File: src/rtl/psram_xfer_seq.sv
// PSRAM transaction sequencer: shifts one latched command/address/dummy/data
// transfer onto the pads in SPI or QPI mode, then holds CE# high before completing.
module psram_xfer_seq #(
    parameter int DATA_BYTES = 4
) (
    input  logic                    clk_i,
    input  logic                    rst_i,
    input  logic                    start_i,
    input  logic                    qpi_i,
    input  logic                    wr_i,
    input  logic [1:0]              div_i,
    input  logic [7:0]              cmd_i,
    input  logic [23:0]             addr_i,
    input  logic [7:0]              wait_i,
    input  logic [1:0]              len_i,
    input  logic [8*DATA_BYTES-1:0] wdata_i,
    input  logic [3:0]              io_in_i,
    output logic                    busy_o,
    output logic                    done_o,
    output logic [8*DATA_BYTES-1:0] rdata_o,
    output logic                    sck_o,
    output logic                    ce_n_o,
    output logic [3:0]              io_out_o,
    output logic [3:0]              io_oe_o
);

    localparam int DW  = 8 * DATA_BYTES;
    localparam int TXW = 32 + DW;

    typedef enum logic [2:0] {S_IDLE, S_CMD, S_ADDR, S_WAIT, S_DATA, S_CSH} state_t;

    state_t          state_q;
    logic            qpi_q, wr_q;
    logic [1:0]      div_q, len_q, hcnt_q;
    logic [7:0]      wait_q, pcnt_q;
    logic [TXW-1:0]  tx_q;
    logic [DW-1:0]   rx_q, rdata_q;
    logic            sck_q, ce_n_q, busy_q, done_q;
    logic [3:0]      io_out_q, io_oe_q;

    logic [TXW-1:0]  tx_load, tx_shift;
    logic [DW-1:0]   rx_shift, rdata_asm;
    logic [7:0]      data_cnt;

    function automatic logic [3:0] lead_bits(input logic [TXW-1:0] tx, input logic qpi);
        return qpi ? tx[TXW-1 -: 4] : {3'b000, tx[TXW-1]};
    endfunction

    // Outgoing stream: opcode, address, then data byte 0 first, each MSB first.
    always_comb begin
        tx_load = '0;
        tx_load[TXW-1 -: 32] = {cmd_i, addr_i};
        for (int k = 0; k < DATA_BYTES; k++) begin
            tx_load[DW-1-8*k -: 8] = wdata_i[8*k +: 8];
        end
        tx_shift = qpi_q ? (tx_q << 4) : (tx_q << 1);
        rx_shift = qpi_q ? {rx_q[DW-5:0], io_in_i} : {rx_q[DW-2:0], io_in_i[1]};
        data_cnt = qpi_q ? {5'b00000, len_q, 1'b1} : {3'b000, len_q, 3'b111};
    end

    // The first received byte sits highest in rx_q; map it back to lane 0.
    always_comb begin
        rdata_asm = '0;
        for (int k = 0; k < DATA_BYTES; k++) begin
            if (k <= int'(len_q)) begin
                rdata_asm[8*k +: 8] = rx_q[8*(int'(len_q) - k) +: 8];
            end
        end
    end

    always_ff @(posedge clk_i or posedge rst_i) begin
        if (rst_i) begin
            state_q  <= S_IDLE;
            qpi_q    <= 1'b0;
            wr_q     <= 1'b0;
            div_q    <= '0;
            len_q    <= '0;
            wait_q   <= '0;
            hcnt_q   <= '0;
            pcnt_q   <= '0;
            tx_q     <= '0;
            rx_q     <= '0;
            rdata_q  <= '0;
            sck_q    <= 1'b0;
            ce_n_q   <= 1'b1;
            busy_q   <= 1'b0;
            done_q   <= 1'b0;
            io_out_q <= '0;
            io_oe_q  <= '0;
        end else begin
            done_q <= 1'b0;
            case (state_q)
                S_IDLE: begin
                    if (start_i) begin
                        state_q  <= S_CMD;
                        qpi_q    <= qpi_i;
                        wr_q     <= wr_i;
                        div_q    <= div_i;
                        len_q    <= len_i;
                        wait_q   <= wait_i;
                        hcnt_q   <= div_i;
                        pcnt_q   <= qpi_i ? 8'd1 : 8'd7;
                        tx_q     <= tx_load;
                        rx_q     <= '0;
                        sck_q    <= 1'b0;
                        ce_n_q   <= 1'b0;
                        busy_q   <= 1'b1;
                        io_oe_q  <= qpi_i ? 4'hF : 4'h1;
                        io_out_q <= lead_bits(tx_load, qpi_i);
                    end
                end
                S_CMD, S_ADDR, S_WAIT, S_DATA: begin
                    if (hcnt_q != 2'd0) begin
                        hcnt_q <= hcnt_q - 2'd1;
                    end else begin
                        hcnt_q <= div_q;
                        if (!sck_q) begin
                            sck_q <= 1'b1;
                            if (state_q == S_DATA && !wr_q) begin
                                rx_q <= rx_shift;
                            end
                        end else begin
                            // Falling SCK: launch the next unit, possibly in the next phase.
                            sck_q <= 1'b0;
                            if (state_q != S_WAIT) begin
                                tx_q <= tx_shift;
                            end
                            if (pcnt_q != 8'd0) begin
                                pcnt_q <= pcnt_q - 8'd1;
                                if (io_oe_q != 4'h0) begin
                                    io_out_q <= lead_bits(tx_shift, qpi_q);
                                end
                            end else begin
                                case (state_q)
                                    S_CMD: begin
                                        state_q  <= S_ADDR;
                                        pcnt_q   <= qpi_q ? 8'd5 : 8'd23;
                                        io_out_q <= lead_bits(tx_shift, qpi_q);
                                    end
                                    S_ADDR: begin
                                        if (!wr_q && wait_q != 8'd0) begin
                                            state_q  <= S_WAIT;
                                            pcnt_q   <= wait_q - 8'd1;
                                            io_oe_q  <= '0;
                                            io_out_q <= '0;
                                        end else begin
                                            state_q <= S_DATA;
                                            pcnt_q  <= data_cnt;
                                            if (wr_q) begin
                                                io_out_q <= lead_bits(tx_shift, qpi_q);
                                            end else begin
                                                io_oe_q  <= '0;
                                                io_out_q <= '0;
                                            end
                                        end
                                    end
                                    S_WAIT: begin
                                        state_q <= S_DATA;
                                        pcnt_q  <= data_cnt;
                                    end
                                    default: begin
                                        state_q  <= S_CSH;
                                        hcnt_q   <= 2'd1;
                                        ce_n_q   <= 1'b1;
                                        io_oe_q  <= '0;
                                        io_out_q <= '0;
                                    end
                                endcase
                            end
                        end
                    end
                end
                S_CSH: begin
                    if (hcnt_q != 2'd0) begin
                        hcnt_q <= hcnt_q - 2'd1;
                    end else begin
                        state_q <= S_IDLE;
                        busy_q  <= 1'b0;
                        done_q  <= 1'b1;
                        if (!wr_q) begin
                            rdata_q <= rdata_asm;
                        end
                    end
                end
                default: state_q <= S_IDLE;
            endcase
        end
    end

    assign busy_o   = busy_q;
    assign done_o   = done_q;
    assign rdata_o  = rdata_q;
    assign sck_o    = sck_q;
    assign ce_n_o   = ce_n_q;
    assign io_out_o = io_out_q;
    assign io_oe_o  = io_oe_q;

endmodule

File: config.mk
export PLATFORM = ihp-sg13g2
export DESIGN_NAME = psram_xfer_seq
export DESIGN_NICKNAME = d
export VERILOG_FILES = /design/src/rtl/psram_xfer_seq.sv
export SDC_FILE = /design/constraint.sdc
export NUM_CORES = 1
export LEC_CHECK = 0
export ABC_AREA = 0
export BUFFER_PORTS_ARGS = -buffer_cell sg13g2_buf_2
export CAP_MARGIN = 10
export CELL_PAD_IN_SITES_DETAIL_PLACEMENT = 1
export CELL_PAD_IN_SITES_GLOBAL_PLACEMENT = 1
export CORE_ASPECT_RATIO = 1.5
export CORE_MARGIN = 30
export CORE_UTILIZATION = 46
export CTS_BUF_LIST = sg13g2_buf_4 sg13g2_buf_8 sg13g2_buf_16
export DETAILED_ROUTE_END_ITERATION = 7
export HOLD_SLACK_MARGIN = 0.12
export PLACE_DENSITY_LB_ADDON = 0.1
export SYNTH_ARGS = -nofsm -noshare
export SYNTH_HDL_FRONTEND = slang
export SYNTH_SLANG_ARGS = --single-unit
File: constraint.sdc
create_clock -name clk_i -period 5.26 [get_ports clk_i]
set_clock_uncertainty 0.1 [all_clocks]
set_input_delay 0.789 -clock clk_i [delete_from_list [all_inputs] [get_ports clk_i]]
set_output_delay 0.789 -clock clk_i [all_outputs]
set_load 0.01 [all_outputs]
==> results of run 1 <==
[per-stage QoR]
stage,hold slack (ps),utilization
after CTS,187.0,0.5411
after floorplan,162.0,-
final,182.4,0.5411
after global routing,192.6,0.5411
after global placement,172.2,0.4994
after detailed placement,178.0,0.4994
[cells in the mapped netlist]
| master | number | area (um2) |
|---|---|---|
| a21o_1 | 40 | 508.0 |
| a21oi_1 | 185 | 1678 |
| a221oi_1 | 3 | 43.55 |
| a22oi_1 | 16 | 173.6 |
| and2_1 | 99 | 898.1 |
| and3_1 | 1 | 12.70 |
| and4_1 | 1 | 14.52 |
| buf_1 | 65 | 471.7 |
| buf_2 | 22 | 199.6 |
| buf_4 | 6 | 87.09 |
| buf_8 | 6 | 141.5 |
| dfrbpq_1 | 164 | 8034 |
| inv_1 | 20 | 108.9 |
| mux2_1 | 43 | 780.2 |
| nand2_1 | 122 | 885.4 |
| nand2_2 | 2 | 21.77 |
| nand2b_1 | 12 | 108.9 |
| nand3_1 | 10 | 90.72 |
| nand3b_1 | 2 | 25.40 |
| nand4_1 | 4 | 43.55 |
| nor2_1 | 85 | 616.9 |
| nor2_2 | 2 | 21.77 |
| nor2b_1 | 13 | 117.9 |
| nor2b_2 | 1 | 12.70 |
| nor3_1 | 47 | 426.4 |
| nor3_2 | 1 | 16.33 |
| nor4_1 | 5 | 54.43 |
| nor4_2 | 2 | 43.55 |
| o21ai_1 | 125 | 1134 |
| or2_1 | 3 | 27.22 |
| or4_1 | 2 | 29.03 |
| xnor2_1 | 4 | 58.06 |
| xor2_1 | 2 | 29.03 |
[worst max path at each step]
stage	from	endpoint	slack [ps]	depth (start not counted)
after global placement	start_i	tx_q[45]	2450	13
after global routing	state_q[0]	tx_q[44]	2370	12
after CTS	state_q[0]	tx_q[42]	2670	12
after detailed placement	start_i	tx_q[42]	2360	12
after floorplan	rst_i	busy_o	1370	1
final	state_q[0]	tx_q[43]	2640	12
[routing by layer]
layer	wire length, um	up-vias	global-route usage
Metal5	0	-	0
Metal4	869	0	0.002282
Metal3	16560	124	0.1225
Metal2	20690	3922	0.2036
Metal1	-	4413	-
[area by class of cell]
cell class                      instances  area [um2]  share of cell area
Multi-Input combinational cell        832        7873              0.3979
Clock buffer                           49        1504             0.07603
Timing Repair Buffer                  277        2243              0.1134
Sequential cell                       164        8034              0.4061
Clock inverter                          4       21.77            0.001101
Inverter                               20       108.9            0.005503
[worst max-delay path, cell delays in order (launching register included)]
cell,delay (ps)
dfrbpq_1,240
nor2_1,240
xnor2_1,240
a221oi_1,200
o21ai_1,200
buf_1,230
buf_1,170
buf_1,200
buf_1,180
buf_1,160
buf_1,180
nand2_1,90
o21ai_1,40
[cell families after synthesis]
group	count (synthesis)	share of synthesized area
AND/OR/NAND/NOR	414	0.2050
AO/OA/AOI/OAI	369	0.2091
flip-flops	164	0.4750
buffers and inverters	119	0.05964
multiplexers	43	0.04612
XOR/XNOR	6	0.005149
[flip-flops by register name, indices dropped and copies added, names as in the netlist]
| signal | cells |
|---|---|
| tx_q | 63 |
| state_q | 3 |
| pcnt_q | 8 |
| hcnt_q | 2 |
| ce_n_o | 1 |
| len_q | 2 |
| io_oe_o | 2 |
| rx_q | 32 |
| div_q | 2 |
| qpi_q | 1 |
| busy_o | 1 |
| done_o | 1 |
| wr_q | 1 |
| rdata_o | 32 |
| wait_q | 8 |
| io_out_o | 4 |
| sck_o | 1 |
[report_power, final]
group / switching [uW] / internal [uW] / total [uW]
logic: 1050 / 664 / 1710
clock network: 413 / 904 / 1320
registers: 230 / 2220 / 2450
==> results.cfg, run 1 <==
[run_status]
outcome = finished with violations
violations = fanout limit

[flow_run]
cap_violations = 0

[final_layout]
diodes = 0
final_common_cell = a21oi_1
final_cell_mix = 185 x a21oi_1, 164 x dfrbpq_1, 149 x buf_1, 128 x buf_2, 125 x o21ai_1
drive_above_1_share = 0.1374
fin_area_um2 = 19780
fin_nets = 1429
syn2layout_area_growth_pct = 16.96
n_fill_cell = 2565
fin_cells = 1346

[grt]
grt_start_max_net_pins = 17
grt_pass1_wl_um = 59580
grt.overflow.total = 0
antenna_found_initial = 0
grt_usage = 0.07965
grt_pass1_vias = 8878

[die]
std_cell_rows = 62
ioPinCount = 129
start_util = 0.4627
die_h_um = 294.9
fp.dieArea_um2 = 63860
die_w_um = 216.6
tap_cells = 0
core-area_um2 = 36560

[timing]
slew-limit-headroom = 0.8555
tns_ps = 0
max_slew.worst_pin.slew_ps = 362.3
hold_viol = 0
rsz0062_at_grt = false
drv_fanout = 1
fin_crit_ps = 2618
fin_ws_ps = 2642
fin_crit_sh = 0.4977
drv_slew = 0
fmax_mhz = 381.9
setup_viol = 0

[cts]
cts_setup_buffers = 0
cts_root_buf = buf_8
cts_buffers = 49
cts_sinks = 164
ctsHoldBuffers = 0
path_clk_slew_ps = 30
clockBufferDepth = 3
htreeDepth = 5
cts_resized = 0
clk_latency_ps = 380
cts_tree = done

[critical_path]
cp-start-kind = register
r2r_start = state_q[0]
reg2reg_to = tx_q[43]
critPathKind = register to register
ff2ff_setup_slack_ps = 2640
worstPathRequired_ps = 5400
critPathCaptureType = register
path_max_fanout = 8
worst_ep_arrival_time_ps = 2760
r2r_cells = 12

[logic_synthesis]
synth_area_um2 = 16920
yosys_warnings = 1
syn_inst = 1115
yosysSeqAreaShare = 0.4750
synth-seq-cells = 164
yosys.cell_types.count = 33
syn-num-nets = 1200
syn_avg_cell_area_um2 = 15.17

[power]
p_total_uw = 5481
irDropWorstVdd_mv = 5.431
p_leak_uw = 1.028
power_density_nw_per_um2 = 277.0

[placed_design]
place_area_um2 = 18260
gp_congestion = 0.5183
dp_hpwl_um = 30320
place_inst = 1293
dp_slack_ps = 2357
portBuffers = 128

[min_path]
hold_path_depth = 2
min_to = rdata_o[17]
worstHoldStart = rdata_o[17]
hold_path.class = register to register

[drt]
final_antenna_net_count = 0
avgViaCountPerCell = 6.285
num_vias = 8459
avgRoutedWirePerCell_um = 28.32
drt_pass1_iterations = 4
drt-initial-drc-count = 408
drc = 0
finalWirelength_um = 38110
Power figures use the tool's default switching activity.
==> run 2: changes to the inputs <==
==> constraint.sdc (replaced) <==
create_clock -name clk_i -period 2.54 [get_ports clk_i]
set_clock_uncertainty 0.1 [all_clocks]
set_input_delay 0.381 -clock clk_i [delete_from_list [all_inputs] [get_ports clk_i]]
set_output_delay 0.381 -clock clk_i [all_outputs]
set_load 0.01 [all_outputs]
==> run 2 against run 1 <==
Net effect:
- the flow still finishes with violations (fanout limit)
- global-route usage up 0.23 points
- clock power grew 110%
- first-iteration DRC count shrank 2.9%
- utilization up 3.0 points
- register-to-register slack worse by 2100 ps
- sequential power up 110%
==> results.cfg, run 2 (synthesis results as in run 1) <==
[final_layout]
n_fill_cell = 2443
syn2layout_area_growth_pct = 23.52
fin_nets = 1500
final_core_util = 0.5715
final_cell_mix = 185 x a21oi_1, 164 x dfrbpq_1, 149 x buf_1, 135 x buf_2, 125 x o21ai_1
max_flop_register = tx_q
drive_above_1_share = 0.1397
diodes = 0
largest_reg_flops = 63
final_common_cell = a21oi_1

[drt]
drt_pass1_iterations = 4
finalWirelength_um = 39300
drc = 0
avgViaCountPerCell = 6.137
avgRoutedWirePerCell_um = 27.73
drt-initial-drc-count = 396
num_vias = 8696
final_antenna_net_count = 0

[die]
die_w_um = 216.6
start_util = 0.4627
ioPinCount = 129
core-area_um2 = 36560
tap_cells = 0
std_cell_rows = 62
fp.dieArea_um2 = 63860
die_h_um = 294.9

[critical_path]
reg2reg_to = tx_q[28]
cp_slowest_cell = o21ai_1
ff2ff_setup_slack_ps = 520
critPathCaptureType = register
critPathBufInv = 3
cp-start-kind = register
crit_chain = nor2_1, xnor2_1, a221oi_1, o21ai_1, buf_2, buf_2, buf_1, o21ai_1
critPathKind = register to register
worst_ep_arrival_time_ps = 2160
worstPathRequired_ps = 2680
r2r_cells = 8
path_max_fanout = 8
critPathMaxStageDelay_ps = 320
r2r_start = state_q[0]
crit_family = compound AO/OA/AOI/OAI gates

[timing]
whs_ps = 133.8
rsz0062_at_grt = false
slew-limit-headroom = 0.7931
hold_viol = 0
drv_slew = 0
fmax_mhz = 495.6
drv_fanout = 1
fin_crit_sh = 0.7944
fin_crit_ps = 2018
max_slew.worst_pin.slew_ps = 518.9
tns_ps = 0
setup_viol = 0

[cts]
clk_latency_ps = 370
path_clk_slew_ps = 30
cts_resized = 0
clockBufferDepth = 3
cts_sinks = 164
cts_buffers = 49
htreeDepth = 5
cts_tree = done
cts_root_buf = buf_8

[run_status]
outcome = finished with violations
violations = fanout limit

[min_path]
worstHoldStart = wdata_i[6]
hold_path_depth = 3
hold_path.class = input port to register
min_to = tx_q[30]

[power]
irDropWorstVdd_mv = 10.05
power_density_nw_per_um2 = 550.4
p_leak_uw = 0.9871

[grt]
grt_pass1_vias = 9265
grt_pass1_wl_um = 61700
grt_usage = 0.08195
grt_start_max_net_pins = 17
antenna_found_initial = 0
grt.overflow.total = 0

[flow_run]
cap_violations = 0

[placed_design]
gp_congestion = 0.5172
portBuffers = 128
dp_hpwl_um = 30680
-- run 2: report_power, final --
group          switching (uW)  internal, uW
combinational            2210          1470
clock                     836          1870
sequential                509          4600
total                    3550          7950
-- run 2: metrics by stage --
| stage | instances | total power, uW | area, um2 | setup WS (ps) |
|---|---|---|---|---|
| after floorplan | 1115 | 7718 | 16920 | 430.1 |
| after global placement | 1305 | 8661 | 18410 | 551.9 |
| after detailed placement | 1305 | 8749 | 18410 | 475.5 |
| after CTS | 1416 | 11550 | 20880 | 536.0 |
| after global routing | 1417 | 12180 | 20890 | 327.0 |
| final | 1417 | 11500 | 20890 | 522.2 |
-- run 2: worst max path at each step --
stage                from       end  slack, ps  cells past startpoint
2_1_floorplan       rst_i    busy_o        430                      1
3_3_place_gp      start_i  tx_q[25]        550                      9
3_5_place_dp      start_i  tx_q[28]        480                      9
4_1_cts        state_q[0]  tx_q[28]        540                      8
5_1_grt        state_q[0]  tx_q[27]        330                      8
6_report       state_q[0]  tx_q[28]        520                      8
-- run 2: metal layers --
metal   track usage  routed length [um]  up-vias
Metal1            -                   -     4568
Metal3       0.1227               16630       95
Metal4            0                 498        0
Metal2       0.2162               22170     4033
Metal5            0                   0        -
-- run 2: worst min-delay path: cells and delay by family --
family / cells / cell delay, ps
AO/OA/AOI/OAI: 2 / 120
buffers and inverters: 1 / 60
-- run 2: timing repair --
item / 4_1_cts / 5_1_grt
hold endpoints to repair: 58 / 1
hold buffers: 58 / 1
setup buffers: 0 / 0
-- run 2: final cells by class --
cell class,instances,area (um2),area share
sequential,164,8034,0.3845
multi-input combinational,832,7873,0.3768
timing repair buffer,348,3351,0.1604
clock buffer,49,1504,0.07199
inverter,20,110.7,0.005297
clock inverter,4,21.77,0.001042
